--- config.mk ---
export PLATFORM = ihp-sg13g2
export DESIGN_NAME = semafor_intersectie_ctrl
export DESIGN_NICKNAME = d
export VERILOG_FILES = /design/src/rtl/semafor_pkg.sv /design/src/rtl/semafor_tick_gen.sv /design/src/rtl/semafor_intersectie_ctrl.sv
export SDC_FILE = /design/constraint.sdc
export NUM_CORES = 1
export LEC_CHECK = 0
export BUFFER_PORTS_ARGS = -buffer_cell sg13g2_buf_2
export CAP_MARGIN = 20
export CORE_MARGIN = 24
export CORE_UTILIZATION = 55
export DETAILED_ROUTE_END_ITERATION = 8
export MAX_ROUTING_LAYER = Metal4
export PLACE_DENSITY = 0.87
export SETUP_SLACK_MARGIN = 0.2
export SYNTH_ARGS = -nofsm -noshare
export SYNTH_HDL_FRONTEND = slang
export SYNTH_HIERARCHICAL = 1
export SYNTH_SLANG_ARGS = --single-unit
--- constraint.sdc ---
create_clock -name clk -period 2 [get_ports clk]
set_input_delay 0.1 -clock clk [delete_from_list [all_inputs] [get_ports clk]]
set_output_delay 0.1 -clock clk [all_outputs]
set_load 0.02 [all_outputs]
--- src/rtl/semafor_pkg.sv ---
`default_nettype none
// +----------------------------------------------------------------------------+
// | Module  : semafor_pkg                                                      |
// | Brief   : State encodings, light codes and timing defaults for the car     |
// |           signal controller at the pedestrian crossing.                    |
// | Rev     : 1.0                                                              |
// +----------------------------------------------------------------------------+
package semafor_pkg;

    localparam logic [23:0] C_SEC_DEFAULT = 24'd10000000;

    typedef enum logic [2:0] {
        S_VERDE       = 3'd0,
        S_GALBEN      = 3'd1,
        S_ROSU_PRE    = 3'd2,
        S_PIETONI     = 3'd3,
        S_ROSU_GALBEN = 3'd4,
        S_INTRETINERE = 3'd5
    } state_t;

    // Light codes are {rosu, galben, verde}.
    localparam logic [2:0] C_LIGHT_VERDE       = 3'b001;
    localparam logic [2:0] C_LIGHT_GALBEN      = 3'b010;
    localparam logic [2:0] C_LIGHT_ROSU        = 3'b100;
    localparam logic [2:0] C_LIGHT_ROSU_GALBEN = 3'b110;

    function automatic logic [2:0] light_code(input state_t st, input logic blink);
        case (st)
            S_VERDE:       return C_LIGHT_VERDE;
            S_GALBEN:      return C_LIGHT_GALBEN;
            S_ROSU_GALBEN: return C_LIGHT_ROSU_GALBEN;
            S_INTRETINERE: return {1'b0, blink, 1'b0};
            default:       return C_LIGHT_ROSU;
        endcase
    endfunction

endpackage
`default_nettype wire

--- src/rtl/semafor_tick_gen.sv ---
`default_nettype none
// +----------------------------------------------------------------------------+
// | Module  : semafor_tick_gen                                                 |
// | Brief   : Prescaler with synchronous clear giving 1 s and half-second      |
// |           ticks; shared with the pedestrian signal module.                 |
// | Rev     : 1.0                                                              |
// +----------------------------------------------------------------------------+
module semafor_tick_gen
    import semafor_pkg::*;
#(
    parameter logic [23:0] SEC = C_SEC_DEFAULT
) (
    input  logic clk,
    input  logic reset,
    input  logic clr,
    output logic tick_1s,
    output logic tick_half
);

    localparam logic [23:0] C_LAST = SEC - 24'd1;
    localparam logic [23:0] C_HALF = (SEC >> 1) - 24'd1;

    logic [23:0] r_presc;

    always_ff @(posedge clk or negedge reset) begin
        if (!reset) begin
            r_presc <= '0;
        end else if (clr || (r_presc == C_LAST)) begin
            r_presc <= '0;
        end else begin
            r_presc <= r_presc + 24'd1;
        end
    end

    assign tick_1s   = (r_presc == C_LAST);
    assign tick_half = (r_presc == C_HALF) || tick_1s;

endmodule
`default_nettype wire

--- src/rtl/semafor_intersectie_ctrl.sv ---
`default_nettype none
// +----------------------------------------------------------------------------+
// | Module  : semafor_intersectie_ctrl                                         |
// | Brief   : Car signal controller sequencing the pedestrian module, with     |
// |           maintenance blink and pedestrian-phase watchdog.                 |
// |           Optional: SEMAFOR_PED_COUNT_EN adds ped_count_o.                 |
// | Rev     : 1.0                                                              |
// +----------------------------------------------------------------------------+
module semafor_intersectie_ctrl
    import semafor_pkg::*;
#(
    parameter logic [23:0] SEC           = C_SEC_DEFAULT,
    parameter int          T_MIN_VERDE   = 8,
    parameter int          T_GALBEN      = 3,
    parameter int          T_ROSU_PRE    = 1,
    parameter int          T_ROSU_GALBEN = 2,
    parameter int          PED_TIMEOUT   = 30
) (
    input  logic        clk,
    input  logic        reset,
    input  logic        intretinere,
    input  logic        buton_pietoni,
    input  logic        pietoni_stop,
    output logic        pietoni_start,
    output logic        rosu_o,
    output logic        galben_o,
    output logic        verde_o,
    output logic        cerere_o,
    output logic        fault_o
`ifdef SEMAFOR_PED_COUNT_EN
    ,
    output logic [15:0] ped_count_o
`endif
);

    state_t     r_state;
    state_t     w_state_next;
    logic       w_state_chg;
    logic       w_enter_ped;
    logic       w_tick_1s;
    logic       w_tick_half;
    logic [7:0] r_sec_cnt;
    logic [8:0] w_secs_next;
    logic       r_first;
    logic       r_btn_s1;
    logic       r_btn_s2;
    logic       r_btn_prev;
    logic       w_btn_edge;
    logic       r_cerere;
    logic       r_fault;
    logic       r_start;
    logic       r_blink;
    logic [2:0] r_lights;
    logic       w_ped_stop;
    logic       w_ped_timeout;

    semafor_tick_gen #(
        .SEC       (SEC)
    ) u_tick_gen (
        .clk       (clk),
        .reset     (reset),
        .clr       (w_state_chg),
        .tick_1s   (w_tick_1s),
        .tick_half (w_tick_half)
    );

    assign w_state_chg = (w_state_next != r_state);
    assign w_enter_ped = (w_state_next == S_PIETONI) && (r_state != S_PIETONI);
    assign w_secs_next = {1'b0, r_sec_cnt} + 9'd1;
    assign w_btn_edge  = r_btn_s2 && !r_btn_prev;

    // The done level is ignored on the start-pulse cycle: the pedestrian module
    // may still be reporting its previous phase.
    assign w_ped_stop    = (r_state == S_PIETONI) && !r_first && pietoni_stop;
    assign w_ped_timeout = (r_state == S_PIETONI) && !w_ped_stop && w_tick_1s
                           && (w_secs_next >= 9'(PED_TIMEOUT));

    always_ff @(posedge clk or negedge reset) begin
        if (!reset) begin
            r_state <= S_ROSU_GALBEN;
        end else begin
            r_state <= w_state_next;
        end
    end

    always_comb begin
        w_state_next = r_state;
        case (r_state)
            S_VERDE: begin
                if (intretinere) begin
                    w_state_next = S_INTRETINERE;
                end else if (r_cerere && w_tick_1s && (w_secs_next >= 9'(T_MIN_VERDE))) begin
                    w_state_next = S_GALBEN;
                end
            end
            S_GALBEN: begin
                if (intretinere) begin
                    w_state_next = S_INTRETINERE;
                end else if (w_tick_1s && (w_secs_next >= 9'(T_GALBEN))) begin
                    w_state_next = S_ROSU_PRE;
                end
            end
            S_ROSU_PRE: begin
                if (intretinere) begin
                    w_state_next = S_INTRETINERE;
                end else if (w_tick_1s && (w_secs_next >= 9'(T_ROSU_PRE))) begin
                    w_state_next = S_PIETONI;
                end
            end
            S_PIETONI: begin
                if (w_ped_stop || w_ped_timeout) begin
                    w_state_next = intretinere ? S_INTRETINERE : S_ROSU_GALBEN;
                end
            end
            S_ROSU_GALBEN: begin
                if (intretinere) begin
                    w_state_next = S_INTRETINERE;
                end else if (w_tick_1s && (w_secs_next >= 9'(T_ROSU_GALBEN))) begin
                    w_state_next = S_VERDE;
                end
            end
            S_INTRETINERE: begin
                if (!intretinere) begin
                    w_state_next = S_ROSU_GALBEN;
                end
            end
            default: begin
                w_state_next = S_ROSU_GALBEN;
            end
        endcase
    end

    // Seconds counter saturates so a long idle green never wraps below the minimum.
    always_ff @(posedge clk or negedge reset) begin
        if (!reset) begin
            r_sec_cnt <= '0;
            r_first   <= 1'b1;
        end else begin
            r_first <= w_state_chg;
            if (w_state_chg) begin
                r_sec_cnt <= '0;
            end else if (w_tick_1s && (r_sec_cnt != 8'hFF)) begin
                r_sec_cnt <= r_sec_cnt + 8'd1;
            end
        end
    end

    always_ff @(posedge clk or negedge reset) begin
        if (!reset) begin
            r_btn_s1   <= 1'b0;
            r_btn_s2   <= 1'b0;
            r_btn_prev <= 1'b0;
            r_cerere   <= 1'b0;
        end else begin
            r_btn_s1   <= buton_pietoni;
            r_btn_s2   <= r_btn_s1;
            r_btn_prev <= r_btn_s2;
            if (w_enter_ped) begin
                r_cerere <= 1'b0;
            end else if (w_btn_edge) begin
                r_cerere <= 1'b1;
            end
        end
    end

    always_ff @(posedge clk or negedge reset) begin
        if (!reset) begin
            r_fault  <= 1'b0;
            r_start  <= 1'b0;
            r_blink  <= 1'b1;
            r_lights <= C_LIGHT_ROSU;
        end else begin
            r_fault  <= r_fault || w_ped_timeout;
            r_start  <= w_enter_ped;
            r_lights <= light_code(r_state, r_blink);
            if (w_state_chg) begin
                r_blink <= 1'b1;
            end else if ((r_state == S_INTRETINERE) && w_tick_half) begin
                r_blink <= ~r_blink;
            end
        end
    end

    assign {rosu_o, galben_o, verde_o} = r_lights;
    assign pietoni_start = r_start;
    assign cerere_o      = r_cerere;
    assign fault_o       = r_fault;

`ifdef SEMAFOR_PED_COUNT_EN
    logic [15:0] r_ped_count;

    always_ff @(posedge clk or negedge reset) begin
        if (!reset) begin
            r_ped_count <= '0;
        end else if (w_ped_stop && (r_ped_count != 16'hFFFF)) begin
            r_ped_count <= r_ped_count + 16'd1;
        end
    end

    assign ped_count_o = r_ped_count;
`endif

endmodule
`default_nettype wire

==> impl_metrics.yaml, run 1 <==
outcome:
  outcome: "completed"
sta:
  setup_violations: 0
  fmax_mhz: 599.2
  drv_fanout: 0
  slew_headroom_pct: 84.11
  drv_slew: 0
  finalWorstSetupSlack_ns: 0.3312
  fin_crit_ns: 1.669
  hold_violations: 0
  finalCritPeriodShare_pct: 83.44
  max_slew.worst_pin.slew_ns: 0.3985
  clock_skew_ns: 0.006860
  holdWs_ns: 0.08348
  rsz0062_at_grt: "false"
  fin_setup_tns_ns: 0
floorplan:
  die_x_um: 139.8
  core_area_um2: 7971
  n_tap_cell: 0
  io_pins: 11
  start_util_pct: 58.16
  die-area_um2: 19550
  die-height_um: 139.8
  std_cell_rows: 23
drt:
  wl_metal2_um: 3938
  wl_metal4_um: 489
  via_per_inst: 6.647
  drtAntennaViolNets: 0
  drc: 0
  totalWireLength_um: 7504
  routed-wl-metal3_um: 3076
  wire_per_inst_um: 23.67
  dr.first_iter.drc_count: 211
  firstDrtPassIters: 4
  num_vias: 2107
yosys:
  synth-compound-area-share_pct: 10.02
  ys_seq_area_share_pct: 48.61
  ys_ff_latch: 46
  yosysMostFrequentCell: "dfrbpq_1"
  synthMuxAreaShare_pct: 0
  synth_common_cells: "dfrbpq_1, nand2_1, nor2_1"
  synth_xor_area_share_pct: 5.636
  yosys_warnings: 4
  yosysUniqueCellTypes: 33
  syn_area_per_cell_um2: 17.17
  synth_top_area_cell: "dfrbpq_1"
  syn_inst: 270
  syn_nets: 275
  synth_comb_area_leader: "simple AND/OR/NAND/NOR gates"
  netlist_area_um2: 4636
  synth-main-ff-cell: "dfrbpq_1"
  synth.area.top_cells: "dfrbpq_1, nand2_1, a221oi_1"
  synth_top_area_share_pct: 48.61
  synthSimpleGateAreaFrac_pct: 30.53
critical_path:
  criticalPathCategory: "reg -> reg"
  worstPathRequired_ns: 2.09
  r2r_slack_ns: 0.33
  arrival_ns: 1.76
  critPathLaunchType: "register"
  crit_path_end_kind: "register"
  crit_fanout: 7
clocking:
  cts_buffers: 9
  clock_latency_ns: 0.22
  root_buffer: "buf_4"
  cts_tree: "done"
  htreeDepth: 3
  clk_path_buf_depth: 2
  cts.sinks: 46
  clk_pin_slew_ns: 0.05
power_and_ir_drop:
  power.density_nw_per_um2: 342.9
  p_leak_nw: 212.5
  vdd_ir_drop_max_mv: 2.618
  p_total_mw: 1.718
final_layout:
  nets: 317
  final_layout_size_suffix_gt1_share_pct: 13.88
  instances_no_fill: 317
  diodes: 0
  post-route-util_pct: 62.85
  area_growth_pct: 8.063
  final_area_um2: 5010
global_routing:
  top_usage_layer: "Metal2"
  grt_pass1_vias: 2076
  antenna_found_initial: 0
  grt_pass1_wl_um: 12430
  grt_use_metal4_pct: 0
  grt_max_degree: 9
  grt_usage_pct: 7.606
  metal2_usage_pct: 14.90
  overflow: 0
  use_metal3_pct: 7.845
place:
  dp.cells: 295
  portBuffers: 10
  globalplace.congestion: 0.5991
  hpwl_um: 5557
  place_ws_ns: 0.1629
  place_area_um2: 4757
worst_hold_path:
  min_path_type: "in -> async"
run:
  cap_violations: 0
-- final timing paths --
| kind | start | to | cells after the start |
|---|---|---|---|
| setup / recovery | u_tick_gen/r_presc[12] | u_tick_gen/r_presc[14] | 10 |
| hold / removal | reset | r_state[1] | 1 |
| setup reg to reg | u_tick_gen/r_presc[12] | u_tick_gen/r_presc[14] | 10 |
| hold reg to reg | r_btn_s1 | r_btn_s2 | 0 |
| max in group asynchronous | reset | u_tick_gen/r_presc[6] | 4 |
| min in group clk | r_btn_s1 | r_btn_s2 | 0 |
-- cell type report --
type	instances	area, µm²
clock buffers	14	166.9
clock inverters	2	10.89
fillers	387	2961
inverters	9	48.99
multi-input cells	201	2150
flip-flops and latches	46	2259
repair buffers	45	373.8
-- cells in the final DEF, fill, tap and decap left out, types with 3 or more instances in the layout --
cell	synthesis	final
nor2b_1	8	7
nand2b_1	3	3
and3_1	3	3
dfrbpq_1	46	43
nand4_1	12	12
inv_1	9	11
or3_2	7	7
a21o_1	4	4
buf_2	3	13
nor3_1	14	14
a221oi_1	10	10
dfrbpq_2	0	3
buf_1	6	34
a21oi_1	12	11
o21ai_1	14	14
or2_1	3	3
a22oi_1	3	3
nand2_1	21	21
or3_1	3	3
nor3_2	4	4
and4_1	7	7
nor2_1	19	19
buf_4	2	11
and2_1	7	7
nor4_1	6	6
nand3_1	15	15
xor2_1	10	10
xnor2_1	8	8
-- sequential cells by signal (all words and copies together) (netlist names) --
signal	flops
cerere_o	1
fault_o	1
pietoni_start	1
r_blink	1
r_btn_prev	1
r_btn_s1	1
r_btn_s2	1
r_first	1
r_lights	3
r_sec_cnt	8
r_state	3
u_tick_gen/r_presc	24
-- layer usage --
metal | share of wire, % | vias up
Metal3 | 41 | 72
Metal2 | 52 | 931
Metal1 | - | 1104
Metal4 | 6.5 | 0
Metal5 | 0 | -
-- report_power, final --
part | internal, mW | switching [mW]
sequential | 1.25 | 0.0100
combinational | 0.0221 | 0.0351
clock | 0.197 | 0.203
total | 1.47 | 0.248
-- logic make-up after synthesis --
family          after synthesis
compound gates               43
simple gates                140
buf+inv                      23
flops                        46
xor+xnor                     18
-- timing repair --
action / CTS / global route
setup endpoints to repair: 11 / 33
resized for setup: 2 / 5
setup buffers: 1 / 4
hold endpoints to repair: 1 / 0
hold buffers: 1 / 0
pin swaps: 0 / 4
-- worst max-delay path: stages (launching register included) --
cell and delay, ns:
dfrbpq_2 0.23, nor2b_1 0.11, nand4_1 0.17, nor4_2 0.18, and4_1 0.21, a22oi_1 0.12
a22oi_1 0.10, or4_1 0.18, buf_1 0.11, buf_1 0.08, a221oi_1 0.04
(Power assumes the default switching activity.)
==> run 2: changes to the inputs <==
clock period = 1.35 ns   (was 2 ns; I/O delays follow)
==> run 2 against run 1 <==
  * The flow now finishes with violations (setup timing)
  * Setup slack lost 0.61 ns
  * Largest cell class unchanged
  * Sequential power grew 48%
  * Wire length rose by 10%
  * Global-route usage increased by 0.74 points
  * Sequential share of layout area down 4.6 points
  * Clock-buffer cell count unchanged
  * Design area up 12%
  * Die area unchanged
==> impl_metrics.yaml, run 2 (synthesis results as in run 1) <==
outcome:
  outcome: "finished, violations left"
  violations: "setup timing"
clocking:
  cts_tree: "done"
  clock_latency_ns: 0.23
  cts.sinks: 46
  cts_buffers: 9
  clk_path_buf_depth: 2
  clk_pin_slew_ns: 0.05
  root_buffer: "buf_4"
  htreeDepth: 3
sta:
  hold_violations: 0
  fin_crit_ns: 1.625
  setup_violations: 39
  finalWorstSetupSlack_ns: -0.2746
  drv_fanout: 0
  finalCritPeriodShare_pct: 120.3
  drv_slew: 0
  rsz0062_at_grt: "true"
  fmax_mhz: 615.6
  slew_headroom_pct: 90.36
  fin_setup_tns_ns: -8.773
  clock_skew_ns: 0.006719
  max_slew.worst_pin.slew_ns: 0.2417
  holdWs_ns: 0.09257
floorplan:
  die-area_um2: 19550
  core_area_um2: 7971
  die-height_um: 139.8
  start_util_pct: 58.16
  std_cell_rows: 23
  n_tap_cell: 0
  io_pins: 11
  die_x_um: 139.8
global_routing:
  antenna_found_initial: 0
  overflow: 0
  grt_usage_pct: 8.348
  grt_pass1_vias: 2327
  grt_pass1_wl_um: 13850
  grt_max_degree: 9
run:
  cap_violations: 0
final_layout:
  reg_top3: "u_tick_gen/r_presc x24, r_sec_cnt x8"
  nets: 368
  area_growth_pct: 20.74
  final_area_um2: 5597
  final_layout_size_suffix_gt1_share_pct: 19.84
  final_common_cell: "buf_1"
  nFillCells: 341
  top_register: "u_tick_gen/r_presc"
  diodes: 0
  largest_reg_flops: 24
  instances_no_fill: 368
  post-route-util_pct: 70.23
  final_cell_mix: "buf_1, dfrbpq_1, nand2_1, buf_2, nor2_1"
worst_hold_path:
  min_path_type: "in -> async"
power_and_ir_drop:
  vdd_ir_drop_max_mv: 3.629
  power.density_nw_per_um2: 463.7
  p_leak_nw: 187.5
  p_total_mw: 2.595
critical_path:
  arrival_ns: 1.73
  crit_fanout: 7
  cpMaxStageDelayCell: "nor4_2"
  criticalPathCategory: "reg -> reg"
  critPathCapture: "u_tick_gen/r_presc[0]"
  crit_path_end_kind: "register"
  cpPeakStageDelay_ns: 0.23
  path_cells: "nor2b_1, nand4_1, nor4_2, buf_2, nor2b_2, nand2_1, a21oi_2, or4_1, buf_8, buf_16, nor3_2"
  r2r_slack_ns: -0.27
  r2r_start: "u_tick_gen/r_presc[12]"
  reg2regPathDepth: 11
  worstPathRequired_ns: 1.46
  reg2reg_to: "u_tick_gen/r_presc[0]"
  critPathLaunchType: "register"
  critPathLaunch: "u_tick_gen/r_presc[12]"
place:
  globalplace.congestion: 0.5870
  portBuffers: 10
  hpwl_um: 6088
  place_area_um2: 5207
  place_ws_ns: -0.2759
  dp.cells: 344
drt:
  drtAntennaViolNets: 0
  via_per_inst: 6.332
  drc: 0
  dr.first_iter.drc_count: 278
  firstDrtPassIters: 4
  wire_per_inst_um: 22.52
  totalWireLength_um: 8287
  num_vias: 2330
-- run 2: where the power goes --
part           switching [mW]  internal, mW
clock                   0.310         0.291
combinational          0.0714        0.0617
sequential            0.00711          1.85
-- run 2: per-layer routing --
layer / wire, µm / share of wire, % / GRT usage [%] / vias up
Metal1: - / - / - / 1212
Metal2: 4544 / 55 / 16.67 / 1046
Metal3: 3330 / 40 / 8.369 / 72
Metal4: 412 / 5.0 / 0 / 0
Metal5: 0 / 0 / - / -
-- run 2: what timing repair did --
item                                   4_1_cts  5_1_grt
cloned                                       0        0
endpoints found under the hold margin        1        0
resized for setup                           14        8
setup endpoints to repair                   40       40
pin swaps                                   20        8
setup buffers                                6        1
hold buffers                                 1        0
-- run 2: worst min path at each step --
| stage | end | slack [ns] | cells past startpoint |
|---|---|---|---|
| CTS | u_tick_gen/r_presc[21] | 0.08 | 1 |
| global placement | r_btn_s1 | 0.16 | 1 |
| floorplan | r_btn_s1 | 0.1 | 0 |
| finish | u_tick_gen/r_presc[20] | 0.09 | 1 |
| global route | u_tick_gen/r_presc[21] | 0.07 | 1 |
| detailed placement | r_btn_s1 | 0.16 | 1 |
-- run 2: layout make-up --
type	instances	area (µm²)	area share (%)
clock buffers	14	166.9	2.982
clock inverters	2	10.89	0.1945
inverters	9	48.99	0.8752
multi-input cells	201	2248	40.16
flip-flops and latches	46	2264	40.45
repair buffers	96	858.2	15.33
-- run 2: worst max-delay path: cells and delay by family (launching register included) --
kind	cells	cell delay (ns)
buf+inv	3	0.37
compound gates	1	0.07
flops	1	0.19
simple gates	7	0.87
